## src/rtl/pulse_train_detector.sv

```systemverilog
// pulse_train_detector: samples an asynchronous single-wire pulse train,
// measures each level segment in clocks, flags out-of-window segments,
// counts edges and pulses, and reports polarity once the line goes idle.
module pulse_train_detector #(
  parameter int unsigned ClockPeriod = 50,
  parameter int unsigned PulseWidth  = 100,
  parameter int unsigned WidthTol    = 1,
  parameter int unsigned TimeoutMul  = 4,
  parameter int unsigned MaxPulseCnt = 15,
  parameter int unsigned SyncStages  = 2
) (
  input  logic                                   clk,
  input  logic                                   reset,
  input  logic                                   arm_i,
  input  logic                                   pulse_i,
  output logic                                   busy_o,
  output logic                                   done_o,
  output logic [$clog2(MaxPulseCnt+1)-1:0]       pulse_cnt_o,
  output logic [$clog2(2*MaxPulseCnt+2)-1:0]     flip_cnt_o,
  output logic                                   start_pol_o,
  output logic                                   end_pol_o,
  output logic                                   width_err_o,
  output logic                                   overflow_o
);

  localparam int unsigned NomCycles     = PulseWidth / ClockPeriod + 1;
  localparam int unsigned WinLo         = (NomCycles > WidthTol + 1) ? (NomCycles - WidthTol) : 1;
  localparam int unsigned WinHi         = NomCycles + WidthTol;
  localparam int unsigned TimeoutCycles = NomCycles * TimeoutMul;
  localparam int unsigned SegW          = $clog2(TimeoutCycles + 1);
  localparam int unsigned FlipW         = $clog2(2 * MaxPulseCnt + 2);
  localparam int unsigned PulseW        = $clog2(MaxPulseCnt + 1);
  localparam int unsigned FlipMax       = 2 * MaxPulseCnt + 1;

  typedef enum logic [1:0] {
    IDLE,
    WAIT_EDGE,
    MEASURE,
    DONE
  } state_e;

  state_e                state_q, state_d;
  logic [SyncStages-1:0] sync_q, sync_d;
  logic                  hist_q, hist_d;
  logic [SegW-1:0]       seg_q, seg_d;
  logic [FlipW-1:0]      flip_q, flip_d;
  logic [PulseW-1:0]     pulse_q, pulse_d;
  logic                  start_pol_q, start_pol_d;
  logic                  end_pol_q, end_pol_d;
  logic                  werr_q, werr_d;
  logic                  ovf_q, ovf_d;
  logic                  busy_q, busy_d;
  logic                  done_q, done_d;

  logic                  sync_out_c;
  logic                  edge_c;
  logic                  first_edge_c;
  logic                  clear_c;

  assign sync_out_c = sync_q[SyncStages-1];
  assign edge_c     = sync_out_c ^ hist_q;

  // Next-state, counter and output computation.
  always_comb begin
    state_d      = state_q;
    sync_d       = {sync_q[SyncStages-2:0], pulse_i};
    hist_d       = sync_out_c;
    seg_d        = seg_q;
    flip_d       = flip_q;
    pulse_d      = pulse_q;
    start_pol_d  = start_pol_q;
    end_pol_d    = end_pol_q;
    werr_d       = werr_q;
    ovf_d        = ovf_q;
    busy_d       = busy_q;
    done_d       = 1'b0;
    first_edge_c = 1'b0;
    clear_c      = 1'b0;

    unique case (state_q)
      IDLE: begin
        busy_d = 1'b0;
        if (arm_i) begin
          state_d = WAIT_EDGE;
          clear_c = 1'b1;
        end
      end
      WAIT_EDGE: begin
        if (!arm_i) begin
          state_d = IDLE;
          busy_d  = 1'b0;
        end else if (edge_c) begin
          first_edge_c = 1'b1;
        end
      end
      MEASURE: begin
        if (!arm_i) begin
          state_d = IDLE;
          busy_d  = 1'b0;
        end else if (edge_c) begin
          // Closed segment: check against the acceptance window.
          if ((seg_q < SegW'(WinLo)) || (seg_q > SegW'(WinHi))) begin
            werr_d = 1'b1;
          end
          if (flip_q == FlipW'(FlipMax)) begin
            ovf_d = 1'b1;
          end else begin
            flip_d = flip_q + FlipW'(1);
          end
          seg_d = SegW'(1);
        end else if (seg_q == SegW'(TimeoutCycles)) begin
          // Line idle long enough: the train is over.
          end_pol_d = sync_out_c;
          pulse_d   = PulseW'(flip_q >> 1);
          busy_d    = 1'b0;
          done_d    = 1'b1;
          state_d   = DONE;
        end else begin
          seg_d = seg_q + SegW'(1);
        end
      end
      DONE: begin
        if (!arm_i) begin
          state_d = IDLE;
        end else if (edge_c) begin
          first_edge_c = 1'b1;
        end else begin
          state_d = WAIT_EDGE;
          clear_c = 1'b1;
        end
      end
      default: begin
        state_d = IDLE;
        busy_d  = 1'b0;
      end
    endcase

    // Fresh train bookkeeping on entry to WAIT_EDGE.
    if (clear_c) begin
      flip_d = '0;
      werr_d = 1'b0;
      ovf_d  = 1'b0;
    end

    // First edge of a train: capture start polarity and open the first segment.
    if (first_edge_c) begin
      start_pol_d = hist_q;
      flip_d      = FlipW'(1);
      seg_d       = SegW'(1);
      werr_d      = 1'b0;
      ovf_d       = 1'b0;
      busy_d      = 1'b1;
      state_d     = MEASURE;
    end
  end

  // State, synchronizer and result registers.
  always_ff @(posedge clk or posedge reset) begin
    if (reset) begin
      state_q     <= IDLE;
      sync_q      <= '0;
      hist_q      <= 1'b0;
      seg_q       <= '0;
      flip_q      <= '0;
      pulse_q     <= '0;
      start_pol_q <= 1'b0;
      end_pol_q   <= 1'b0;
      werr_q      <= 1'b0;
      ovf_q       <= 1'b0;
      busy_q      <= 1'b0;
      done_q      <= 1'b0;
    end else begin
      state_q     <= state_d;
      sync_q      <= sync_d;
      hist_q      <= hist_d;
      seg_q       <= seg_d;
      flip_q      <= flip_d;
      pulse_q     <= pulse_d;
      start_pol_q <= start_pol_d;
      end_pol_q   <= end_pol_d;
      werr_q      <= werr_d;
      ovf_q       <= ovf_d;
      busy_q      <= busy_d;
      done_q      <= done_d;
    end
  end

  assign busy_o      = busy_q;
  assign done_o      = done_q;
  assign pulse_cnt_o = pulse_q;
  assign flip_cnt_o  = flip_q;
  assign start_pol_o = start_pol_q;
  assign end_pol_o   = end_pol_q;
  assign width_err_o = werr_q;
  assign overflow_o  = ovf_q;

endmodule

```

## config.mk

```make
export PLATFORM = ihp-sg13g2
export DESIGN_NAME = pulse_train_detector
export DESIGN_NICKNAME = d
export VERILOG_FILES = /design/src/rtl/pulse_train_detector.sv
export SDC_FILE = /design/constraint.sdc
export NUM_CORES = 1
export LEC_CHECK = 0
export BUFFER_PORTS_ARGS = -buffer_cell sg13g2_buf_4
export CAP_MARGIN = 5
export CORE_AREA = 20 20 95 98
export CTS_BUF_LIST = sg13g2_buf_16
export CTS_CLUSTER_SIZE = 5
export DETAILED_ROUTE_END_ITERATION = 8
export DIE_AREA = 0 0 115 118
export PLACE_DENSITY = 0.56
export SYNTH_ARGS = -nofsm -noshare
export SYNTH_HDL_FRONTEND = slang
export SYNTH_SLANG_ARGS = --single-unit
```

## constraint.sdc

```tcl
create_clock -name clk -period 2.85 [get_ports clk]
set_clock_uncertainty 0.05 [all_clocks]
set_input_delay 0.57 -clock clk [delete_from_list [all_inputs] [get_ports clk]]
set_output_delay 0.57 -clock clk [all_outputs]
set_load 0.01 [all_outputs]
```

# [Yosys cells after proc, flatten, opt, wreduce, memory -nomap -nowiden]
# Index checks and enable logic that the tools add are counted.
[op_classes] add_sub_neg=2 n_lt_le_gt_ge=2 n_eq_ne=12 mux=49 n_bitwise=2 n_reduce_logical=18
[op_table] cell="two-way mux 5 bit" n=6
[op_table] cell="two-way mux 1 bit" n=27
[op_table] cell="two-way mux 4 bit" n=5
[op_table] cell="AND reduction 4 bit" n=5
[op_table] cell="two-way mux 2 bit" n=8
[op_table] cell="nonzero test 3 bit" n=5
[op_table] cell="!= test 3 bit (second input constant)" n=4
[op_table] cell="!= test 4 bit (second input constant)" n=3
[op_table] cell="case mux 2 bit (4 select lines)" n=1
[op_table] cell="adder 5 x 1 -> 5 bit (second input constant)" n=1
[op_table] cell="== test 5 bit (second input constant)" n=1
[op_table] cell="AND reduction 5 bit" n=1
[op_table] cell="adder 4 x 1 -> 4 bit (second input constant)" n=1
[op_table] cell="== test 2 bit (second input constant)" n=2
[op_table] cell="== test 4 bit (second input constant)" n=1
[op_table] cell="greater-than comparator 4 x 3 -> 1 bit (second input constant)" n=1
[op_table] cell="less-than comparator 4 x 2 -> 1 bit (second input constant)" n=1
[op_table] cell="nonzero test 2 bit" n=2
[op_table] cell="nonzero test 4 bit" n=1
[op_table] cell="case mux 1 bit (3 select lines)" n=1
[op_table] cell="AND reduction 3 bit" n=1
[op_table] cell="== test 2 x 1 -> 1 bit (second input constant)" n=1
[op_table] cell="logical NOT 2 bit" n=1
[op_table] cell="case mux 1 bit (2 select lines)" n=1
[op_table] cell="other kinds (4)" n=4
[totals] regBits=24 in_bits=4 word_cells=97

# [Longest topological paths before layout]
# Gate-level depths: netlist of the first run.
[depth] word_depth=8 depth_mapped=6 depth_no_buf=4

# [Worst setup path after synthesis of the first run]
# Ideal clock, no wire load.
[synth_path] path_type="in2reg" startpoint="input port arm_i" endpoint="register seg_q[2]" arrival_time_ps=1234 t_required_ps=2673 path_slack_ps=1439 cell_stages=6 path_buffers=2 cell_sequence="buf_2 -> nand3b_1 -> a21o_1 -> buf_1 -> or4_1 -> o21ai_1"
[synth_between] elab_chain_len=4 word_cells_on_any_way=7 cone_classes="eq/ne: 1; mux: 3; reduce/logical: 3"
[synth_rtl] element="from (decl)" line_no="14" source="input logic arm_i,"
[synth_rtl] element="two-way mux 1 bit" line_no="89" source="if (!arm_i) begin"
[synth_rtl] element="two-way mux 1 bit"
[synth_rtl] element="!= test 3 bit (no source line) or nonzero test 2 bit (tied branches)"
[synth_rtl] element="AND reduction 3 bit (no source line)"
[synth_rtl] element="to (signal assigned)" line_no="176" source="seg_q <= seg_d;"
[synth_rtl] element="to (decl)" line_no="45" source="logic [SegW-1:0] seg_q, seg_d;"
# Parallel ways exist; a longest one is shown, timed or not.
# A chain may end at the register's enable or synchronous reset.

# [Worst setup path after layout of the first run]
[layout_path] startpoint="register sync_q[1]" endpoint="register pulse_q[2], in the netlist pulse_cnt_o[2]"
[layout_between] elab_chain_len=3
[layout_rtl] element="from (decl)" line_no="43" source="logic [SyncStages-1:0] sync_q, sync_d;"
[layout_rtl] element="from (signal assigned)" line_no="174" source="sync_q <= sync_d;"
[layout_rtl] element="bitwise XOR 1 bit" line_no="61" source="assign edge_c = sync_out_c ^ hist_q;"
[layout_rtl] element="inverter 1 bit (no source line)"
[layout_rtl] element="AND reduction 4 bit (no source line)"
[layout_rtl] element="to (signal assigned)" line_no="178" source="pulse_q <= pulse_d;"
[layout_rtl] element="to (decl)" line_no="47" source="logic [PulseW-1:0] pulse_q, pulse_d;"
# No other way between the ends.

==> results of run 1 <==
## synth_stat cells
library cell | number | area, um2
nand4_1 | 4 | 43.5
nand3b_1 | 3 | 38.1
buf_1 | 2 | 14.5
o21ai_1 | 13 | 118
a21oi_1 | 15 | 136
xnor2_1 | 1 | 14.5
nand2b_1 | 4 | 36.3
xor2_1 | 2 | 29.0
buf_2 | 2 | 18.1
nand2_1 | 6 | 43.5
and4_1 | 1 | 14.5
dfrbpq_1 | 24 | 1180
nand3_1 | 5 | 45.4
nor2b_1 | 3 | 27.2
a22oi_1 | 2 | 21.7
or4_1 | 3 | 43.5
a21o_1 | 2 | 25.4
mux2_1 | 6 | 109
nor2_1 | 8 | 58.1
inv_1 | 7 | 38.1
nor3_1 | 1 | 9.07
nor2_2 | 1 | 10.9
and2_1 | 4 | 36.3
## sequential cells by signal (all words and copies together) (netlist names)
name	cells
flip_cnt_o	5
pulse_cnt_o	4
seg_q	4
state_q	2
sync_q	2
busy_o	1
done_o	1
end_pol_o	1
hist_q	1
overflow_o	1
start_pol_o	1
width_err_o	1
## metrics by stage
step	instance area, um2	utilization, %	instances
2_1_floorplan	2110	-	119
3_3_place_gp	2390	44.7	140
3_5_place_dp	2390	44.7	140
4_1_cts	2610	48.9	145
5_1_grt	2610	48.9	145
6_report	2610	48.9	145
## final timing paths
| kind | slack, ns | to | startpoint | depth (start not counted) |
|---|---|---|---|---|
| setup / recovery | 1.47 | pulse_cnt_o[2] | sync_q[1] | 4 |
| hold / removal | 0.14 | sync_q[1] | sync_q[0] | 0 |
| setup reg to reg | 1.47 | pulse_cnt_o[2] | sync_q[1] | 4 |
| hold reg to reg | 0.14 | sync_q[1] | sync_q[0] | 0 |
| max in group asynchronous | 1.60 | seg_q[2] | reset | 4 |
| min in group asynchronous | 0.68 | flip_cnt_o[0] | reset | 2 |
## metal layers
metal	wire [um]	track usage, %
Metal5	0	0
Metal4	103	0.103
Metal3	1590	6.31
Metal2	1820	9.92
## worst max-delay path, delay by kind of cell (launching register included)
family	cells	cell delay, ns
multiplexers	1	0.20
flip-flops	1	0.23
XOR/XNOR	1	0.30
AND/OR/NAND/NOR	2	0.47
## kinds of logic (layout without fill, tap and decap cells)
group | count (synthesis) | after routing | synth area share (%)
compound gates | 32 | 32 | 14.3
xor+xnor | 3 | 3 | 2.07
buf+inv | 11 | 37 | 3.36
flops | 24 | 24 | 55.8
mux | 6 | 6 | 5.17
simple gates | 43 | 43 | 19.3
## power by group through the flow
stage | logic (mW) | registers [mW] | clock network, mW
CTS | 0.0794 | 0.508 | 0.358
finish | 0.0785 | 0.508 | 0.352
global placement | 0.0778 | 0.511 | 0
detailed placement | 0.0787 | 0.511 | 0
global route | 0.0886 | 0.511 | 0.373
floorplan | 0.0550 | 0.506 | 0
## final cells by class
type	instances	area share, %
multi-input cells	84	32.9
flip-flops and latches	24	45.0
inverters	7	1.46
clock buffers	5	8.68
repair buffers	25	11.9
==> results.json, run 1 <==
{
  "outcome": "complete, no violations",
  "num_vias": 928,
  "final.setup.worst_slack_ns": 1.47,
  "clkLatencyLatePin_ns": 0.13,
  "grt_pass1_wl_mm": 5.80,
  "holdWs_ns": 0.143,
  "p_int_mw": 0.779,
  "p_comb_share_pct": 8.4,
  "die_area_mm2": 0.0136,
  "place_ws_ns": 1.39,
  "postSynthAreaPerCell_um2": 17.7,
  "antenna_left": 0,
  "synth_fp_nets": 123,
  "rsz0062_at_grt": "no",
  "p_clk_share_pct": 37.5,
  "layout_common_cells": "dfrbpq_1, buf_4, a21oi_1",
  "coreArea_mm2": 0.00534,
  "max-vdd-ir-drop_v": 0.00197,
  "critical_path.max_stage_delay_ns": 0.30,
  "seqPwrFrac_pct": 54.1,
  "yosysSeqAreaShare_pct": 55.8,
  "hold_viol_final": 0,
  "setup_viol": 0,
  "drtIter0Drc": 62,
  "routedWlPerCell_um": 24.3,
  "antenna_found_initial": 0,
  "critPathKind": "flop to flop",
  "final_net_count": 151,
  "grt_pass1_vias": 939,
  "row_count": 19,
  "ios": 19,
  "worstSetupStartpointType": "flop",
  "crit_path_top_delay_cell": "xnor2_1",
  "cts.sinks": 24,
  "critPathRequiredTime_ns": 2.81,
  "clkTransAtPathRegs_ns": 0.02,
  "cts_tree": "done",
  "ys_ff_latch": 24,
  "num_tap_cells": 0,
  "via_per_inst": 6.40,
  "dr.pass1.iters": 4,
  "synth_cell_type_count": 23,
  "grtUsageTotal_pct": 3.99,
  "overflow": 0,
  "drv_cap": 0,
  "post-route-period-util_pct": 48.3,
  "netlist_instances": 119,
  "wl_mm": 3.52,
  "tightest_slew_ns": 0.351,
  "seq_area_mm2": 0.00118,
  "cp_max_fo": 8,
  "slew_headroom_pct": 86.0,
  "cts.path.max_buffers": 2,
  "layout_commonest_cell": "dfrbpq_1",
  "yosys_warnings": 1,
  "start_util_pct": 39.4,
  "cts_resized": 0,
  "root_buffer": "buf_16",
  "p_switching_mw": 0.159,
  "power_mw": 0.938,
  "drc": 0,
  "ctsHoldBuffers": 0,
  "finalMaxSlewViolations": 0,
  "grt_max_degree": 9,
  "die_h_um": 118,
  "cts_buffers": 5,
  "powerDensity_mw_per_mm2": 359,
  "io_buffers": 18,
  "min_path_type": "flop to flop",
  "n_fill_cell": 300,
  "antenna_cells": 0,
  "path_cells": "xnor2_1 -> nand3_1 -> nor2_2 -> mux2_1",
  "drive_gt1_share_pct": 16.6,
  "postCtsSetupBuffers": 0,
  "dp_hpwl_mm": 2.68,
  "worst_setup_path_end_kind": "flop",
  "gp_congestion": 0.471,
  "cts_max_level": 2,
  "syn2layout_area_growth_pct": 24.0,
  "tns_ns": 0,
  "max_freq_mhz": 727,
  "drv_fanout": 0,
  "syn-cell-area_mm2": 0.00211,
  "layout_min_cycle_time_ns": 1.38,
  "multi_input_area_um2": 860,
  "die_x_um": 115,
  "swShare_pct": 17.0,
  "power.leakage_nw": 189,
  "worstPathArrival_ns": 1.34
}
Note: power is estimated with default switching activity, not from simulation.
==> run 2: changes to the inputs <==
clock period = 1.45 ns   (was 2.85 ns; I/O delays follow)
==> results.json, run 2 (synthesis results as in run 1) <==
{
  "rr_startpoint": "sync_q[1]",
  "top_usage_layer": "Metal2",
  "dp_hpwl_mm": 2.66,
  "reg2reg_slack_ns": 0.26,
  "n_fill_cell": 308,
  "cp_max_fo": 6,
  "cts.path.max_buffers": 2,
  "layout.cells.non_filler": 147,
  "start_util_pct": 39.4,
  "post-route-period-util_pct": 82.4,
  "worst_setup_path_end_kind": "flop",
  "io_buffers": 18,
  "clkLatencyLatePin_ns": 0.13,
  "layout_commonest_cell": "dfrbpq_1",
  "grt_max_degree": 9,
  "cts.sinks": 24,
  "p_switching_mw": 0.315,
  "powerDensity_mw_per_mm2": 703,
  "drv_fanout": 0,
  "overflow": 0,
  "max_freq_mhz": 837,
  "ctsHoldBuffers": 0,
  "final_net_count": 153,
  "min_to": "sync_q[1]",
  "max-vdd-ir-drop_v": 0.00392,
  "wl_mm": 3.58,
  "drive_gt1_share_pct": 16.3,
  "grt_use_metal4_pct": 0,
  "layout_min_cycle_time_ns": 1.19,
  "reg2reg_to": "flip_cnt_o[1]",
  "seqPwrFrac_pct": 53.9,
  "p_comb_share_pct": 8.7,
  "min_from": "sync_q[0]",
  "gr-usage-metal3_pct": 6.31,
  "die_area_mm2": 0.0136,
  "critPathKind": "flop to flop",
  "row_count": 19,
  "slew_headroom_pct": 86.8,
  "root_buffer": "buf_16",
  "worstSetupStartpointType": "flop",
  "die_x_um": 115,
  "p_int_mw": 1.53,
  "cts_tree": "done",
  "cts_resized": 0,
  "grt_pass1_vias": 931,
  "path_cells": "xor2_1 -> o21ai_1 -> and2_1 -> a21o_1",
  "crit_start": "sync_q[1]",
  "p_clk_share_pct": 37.5,
  "wl_metal3_mm": 1.56,
  "grt_pass1_wl_mm": 5.70,
  "min_path_type": "flop to flop",
  "drtIter0Drc": 83,
  "multi_input_area_um2": 860,
  "power_mw": 1.85,
  "hold_viol_final": 0,
  "reg2regPathDepth": 4,
  "num_vias": 915,
  "tns_ns": 0,
  "crit_path_top_delay_cell": "xor2_1",
  "coreArea_mm2": 0.00534,
  "syn2layout_area_growth_pct": 24.7,
  "setup_viol": 0,
  "wl_metal4_um": 15,
  "largest_reg_flops": 5,
  "place_inst": 142,
  "dr.pass1.iters": 4,
  "cts_max_level": 2,
  "swShare_pct": 17.1,
  "layout_common_cells": "dfrbpq_1, buf_4, a21oi_1",
  "metal2_usage_pct": 9.23,
  "gp_congestion": 0.471,
  "die_h_um": 118,
  "antenna_left": 0,
  "via_per_inst": 6.22,
  "critPathRequiredTime_ns": 1.42,
  "critical_path.max_stage_delay_ns": 0.30,
  "power.leakage_nw": 187,
  "grtUsageTotal_pct": 3.82,
  "worstPathArrival_ns": 1.16,
  "seq_area_mm2": 0.00118,
  "antenna_found_initial": 0,
  "ios": 19,
  "drv_cap": 0,
  "drt-metal2-wl_mm": 2.01,
  "min_path_cells": 0,
  "tightest_slew_ns": 0.331,
  "cts_buffers": 5,
  "rsz0062_at_grt": "no",
  "drc": 0,
  "clkTransAtPathRegs_ns": 0.02,
  "outcome": "complete, no violations",
  "postCtsSetupBuffers": 0,
  "antenna_cells": 0,
  "routedWlPerCell_um": 24.4,
  "num_tap_cells": 0,
  "finalMaxSlewViolations": 0
}
-- run 2: cell types whose count changed in the layout (fill, tap and decap cells not counted) --
cell | previous run | this run
buf_1 | 7 | 9
-- run 2: worst max path at each step --
stage	to	slack (ns)	cells past startpoint
2_1_floorplan	seg_q[2]	0.32	6
5_1_grt	width_err_o	0.17	4
6_report	flip_cnt_o[1]	0.26	4
3_3_place_gp	flip_cnt_o[1]	0.28	4
3_5_place_dp	seg_q[1]	0.26	6
4_1_cts	flip_cnt_o[1]	0.27	4
-- run 2: area by class of cell --
cell class	count	area share, %
Inverter	7	1.45
Timing Repair Buffer	27	12.4
Multi-Input combinational cell	84	32.7
Sequential cell	24	44.8
Clock buffer	5	8.63
-- run 2: layer usage --
layer	up-vias	part of all wire (%)
Metal1	495	-
Metal2	416	56
Metal3	4	43
Metal4	0	0.42
Metal5	-	0
-- run 2: per-stage QoR --
| step | hold slack (ns) | worst slack, ns | area [um2] | utilization [%] |
|---|---|---|---|---|
| floorplan | 0.134 | 0.319 | 2110 | - |
| global placement | 0.138 | 0.284 | 2400 | 44.9 |
| detailed placement | 0.139 | 0.261 | 2400 | 44.9 |
| CTS | 0.145 | 0.266 | 2630 | 49.2 |
| global route | 0.146 | 0.173 | 2630 | 49.2 |
| finish | 0.145 | 0.255 | 2630 | 49.2 |
-- run 2: worst max-delay path: cells and delay by family, from the launching register on --
family | cells | cell delay, ns
compound gates | 2 | 0.37
xor+xnor | 1 | 0.30
flops | 1 | 0.23
simple gates | 1 | 0.13
-- run 2: power by group through the flow --
stage / logic, mW / clock network, mW / registers, mW
floorplan: 0.108 / 0 / 0.995
global placement: 0.155 / 0 / 1.00
detailed placement: 0.160 / 0 / 1.00
CTS: 0.161 / 0.705 / 0.995
global route: 0.178 / 0.726 / 1.00
finish: 0.160 / 0.692 / 0.995
==> run 3: changes to the inputs <==
PLACE_DENSITY = 0.58   (was 0.56)
clock period = 1 ns   (was 1.45 ns; I/O delays follow)
==> results.json, run 3 (synthesis results as in run 1) <==
{
  "outcome": "complete, no violations",
  "tightest_slew_ns": 0.204,
  "setup_viol": 0,
  "layout_commonest_cell": "buf_1",
  "worstSetupStartpointType": "flop",
  "dr.pass1.iters": 4,
  "wl_mm": 4.04,
  "crit_path_top_delay_cell": "dfrbpq_2",
  "via_per_inst": 5.71,
  "n_fill_cell": 305,
  "die_x_um": 115,
  "drv_fanout": 0,
  "cts_max_level": 2,
  "critPathRequiredTime_ns": 0.96,
  "die_area_mm2": 0.0136,
  "coreArea_mm2": 0.00534,
  "clkLatencyLatePin_ns": 0.13,
  "grt_use_metal4_pct": 0,
  "io_buffers": 18,
  "root_buffer": "buf_16",
  "grt_pass1_vias": 1032,
  "critPathKind": "flop to flop",
  "path_common_cell": "buf_2",
  "top_usage_layer": "Metal2",
  "die_h_um": 118,
  "antenna_found_initial": 0,
  "critical_path.max_stage_delay_ns": 0.19,
  "slew_headroom_pct": 91.9,
  "ios": 19,
  "drive_gt1_share_pct": 25.0,
  "cp_max_fo": 4,
  "rsz0062_at_grt": "yes",
  "tns_ns": 0,
  "max-vdd-ir-drop_v": 0.00482,
  "dp_hpwl_mm": 3.01,
  "hold_viol_final": 0,
  "final_net_count": 187,
  "path_cells": "xor2_1 -> buf_2 -> nand2b_1 -> buf_2 -> a21oi_2 -> o21ai_1",
  "num_tap_cells": 0,
  "grtUsageTotal_pct": 4.22,
  "metal2_usage_pct": 10.4,
  "start_util_pct": 39.4,
  "row_count": 19,
  "power.leakage_nw": 168,
  "cts_tree": "done",
  "cts.sinks": 24,
  "clkTransAtPathRegs_ns": 0.02,
  "antenna_left": 0,
  "cts_buffers": 5,
  "cts.path.max_buffers": 2,
  "gp_congestion": 0.464,
  "grt_max_degree": 9,
  "finalMaxSlewViolations": 0,
  "layout_common_cells": "buf_1, dfrbpq_1, buf_4",
  "max_freq_mhz": 1010,
  "powerDensity_mw_per_mm2": 939,
  "antenna_cells": 0,
  "drtIter0Drc": 71,
  "reg2reg_slack_ns": 0.009,
  "drc": 0,
  "worst_setup_path_end_kind": "flop",
  "drv_cap": 0,
  "worstPathArrival_ns": 0.96,
  "post-route-period-util_pct": 99.1,
  "largest_reg_flops": 5,
  "num_vias": 1051,
  "min_path_type": "primary input to flop",
  "syn2layout_area_growth_pct": 40.7,
  "overflow": 0,
  "grt_pass1_wl_mm": 6.34,
  "fin_util_pct": 55.5,
  "gr-usage-metal3_pct": 6.80,
  "holdWs_ns": 0.106,
  "routedWlPerCell_um": 22.0,
  "layout_min_cycle_time_ns": 0.991
}
==> run 3: layout make-up <==
type / instances / area [um2] / area share (%)
Multi-Input combinational cell: 84 / 893 / 30.1
Inverter: 7 / 38.1 / 1.29
Clock inverter: 3 / 16.3 / 0.551
Timing Repair Buffer: 61 / 610 / 20.6
Sequential cell: 24 / 1180 / 39.8
Clock buffer: 5 / 227 / 7.65
==> run 3: layer usage <==
layer / vias to the layer above / wire length [um]
Metal1: 567 / -
Metal2: 465 / 2220
Metal3: 19 / 1720
Metal4: 0 / 105
Metal5: - / 0
==> run 3: worst max-delay path: cells and delay by family, from the launching register on <==
| kind | cells | cell delay (ns) |
|---|---|---|
| and+or+nand+nor | 1 | 0.08 |
| AOI/OAI and AO/OA | 2 | 0.14 |
| DFF | 1 | 0.19 |
| xor gates and xnor gates | 1 | 0.17 |
| buffers and inverters | 2 | 0.25 |
==> run 3: worst paths after layout <==
| check | from | cells past startpoint | end |
|---|---|---|---|
| setup / recovery | hist_q | 6 | seg_q[2] |
| hold / removal | pulse_i | 1 | sync_q[0] |
| setup reg to reg | hist_q | 6 | seg_q[2] |
| hold reg to reg | sync_q[0] | 0 | sync_q[1] |
| max in group asynchronous | reset | 3 | state_q[1] |
| min in group asynchronous | reset | 2 | sync_q[1] |
==> run 3: timing repair <==
action                                  in CTS  in global routing
setup buffers                                3                  5
gates resized for setup                      0                 13
endpoints found under the setup margin       5                 16
pin swaps                                    1                  9
hold buffers                                 0                  0
==> run 3: power breakdown <==
group | internal, mW | switching, mW
Combinational | 0.154 | 0.177
Clock | 0.737 | 0.288
Sequential | 1.39 | 0.0321
==> run 3: through the flow <==
| stage | setup WS (ns) | area, um2 | instances | power (mW) |
|---|---|---|---|---|
| 2_1_floorplan | -0.0964 | 2140 | 119 | 1.61 |
| 3_3_place_gp | -0.00892 | 2620 | 168 | 1.73 |
| 3_5_place_dp | -0.0615 | 2620 | 168 | 1.74 |
| 4_1_cts | 0.00283 | 2880 | 179 | 2.78 |
| 5_1_grt | -0.0589 | 2960 | 184 | 2.88 |
| 6_report | 0.00854 | 2960 | 184 | 2.78 |
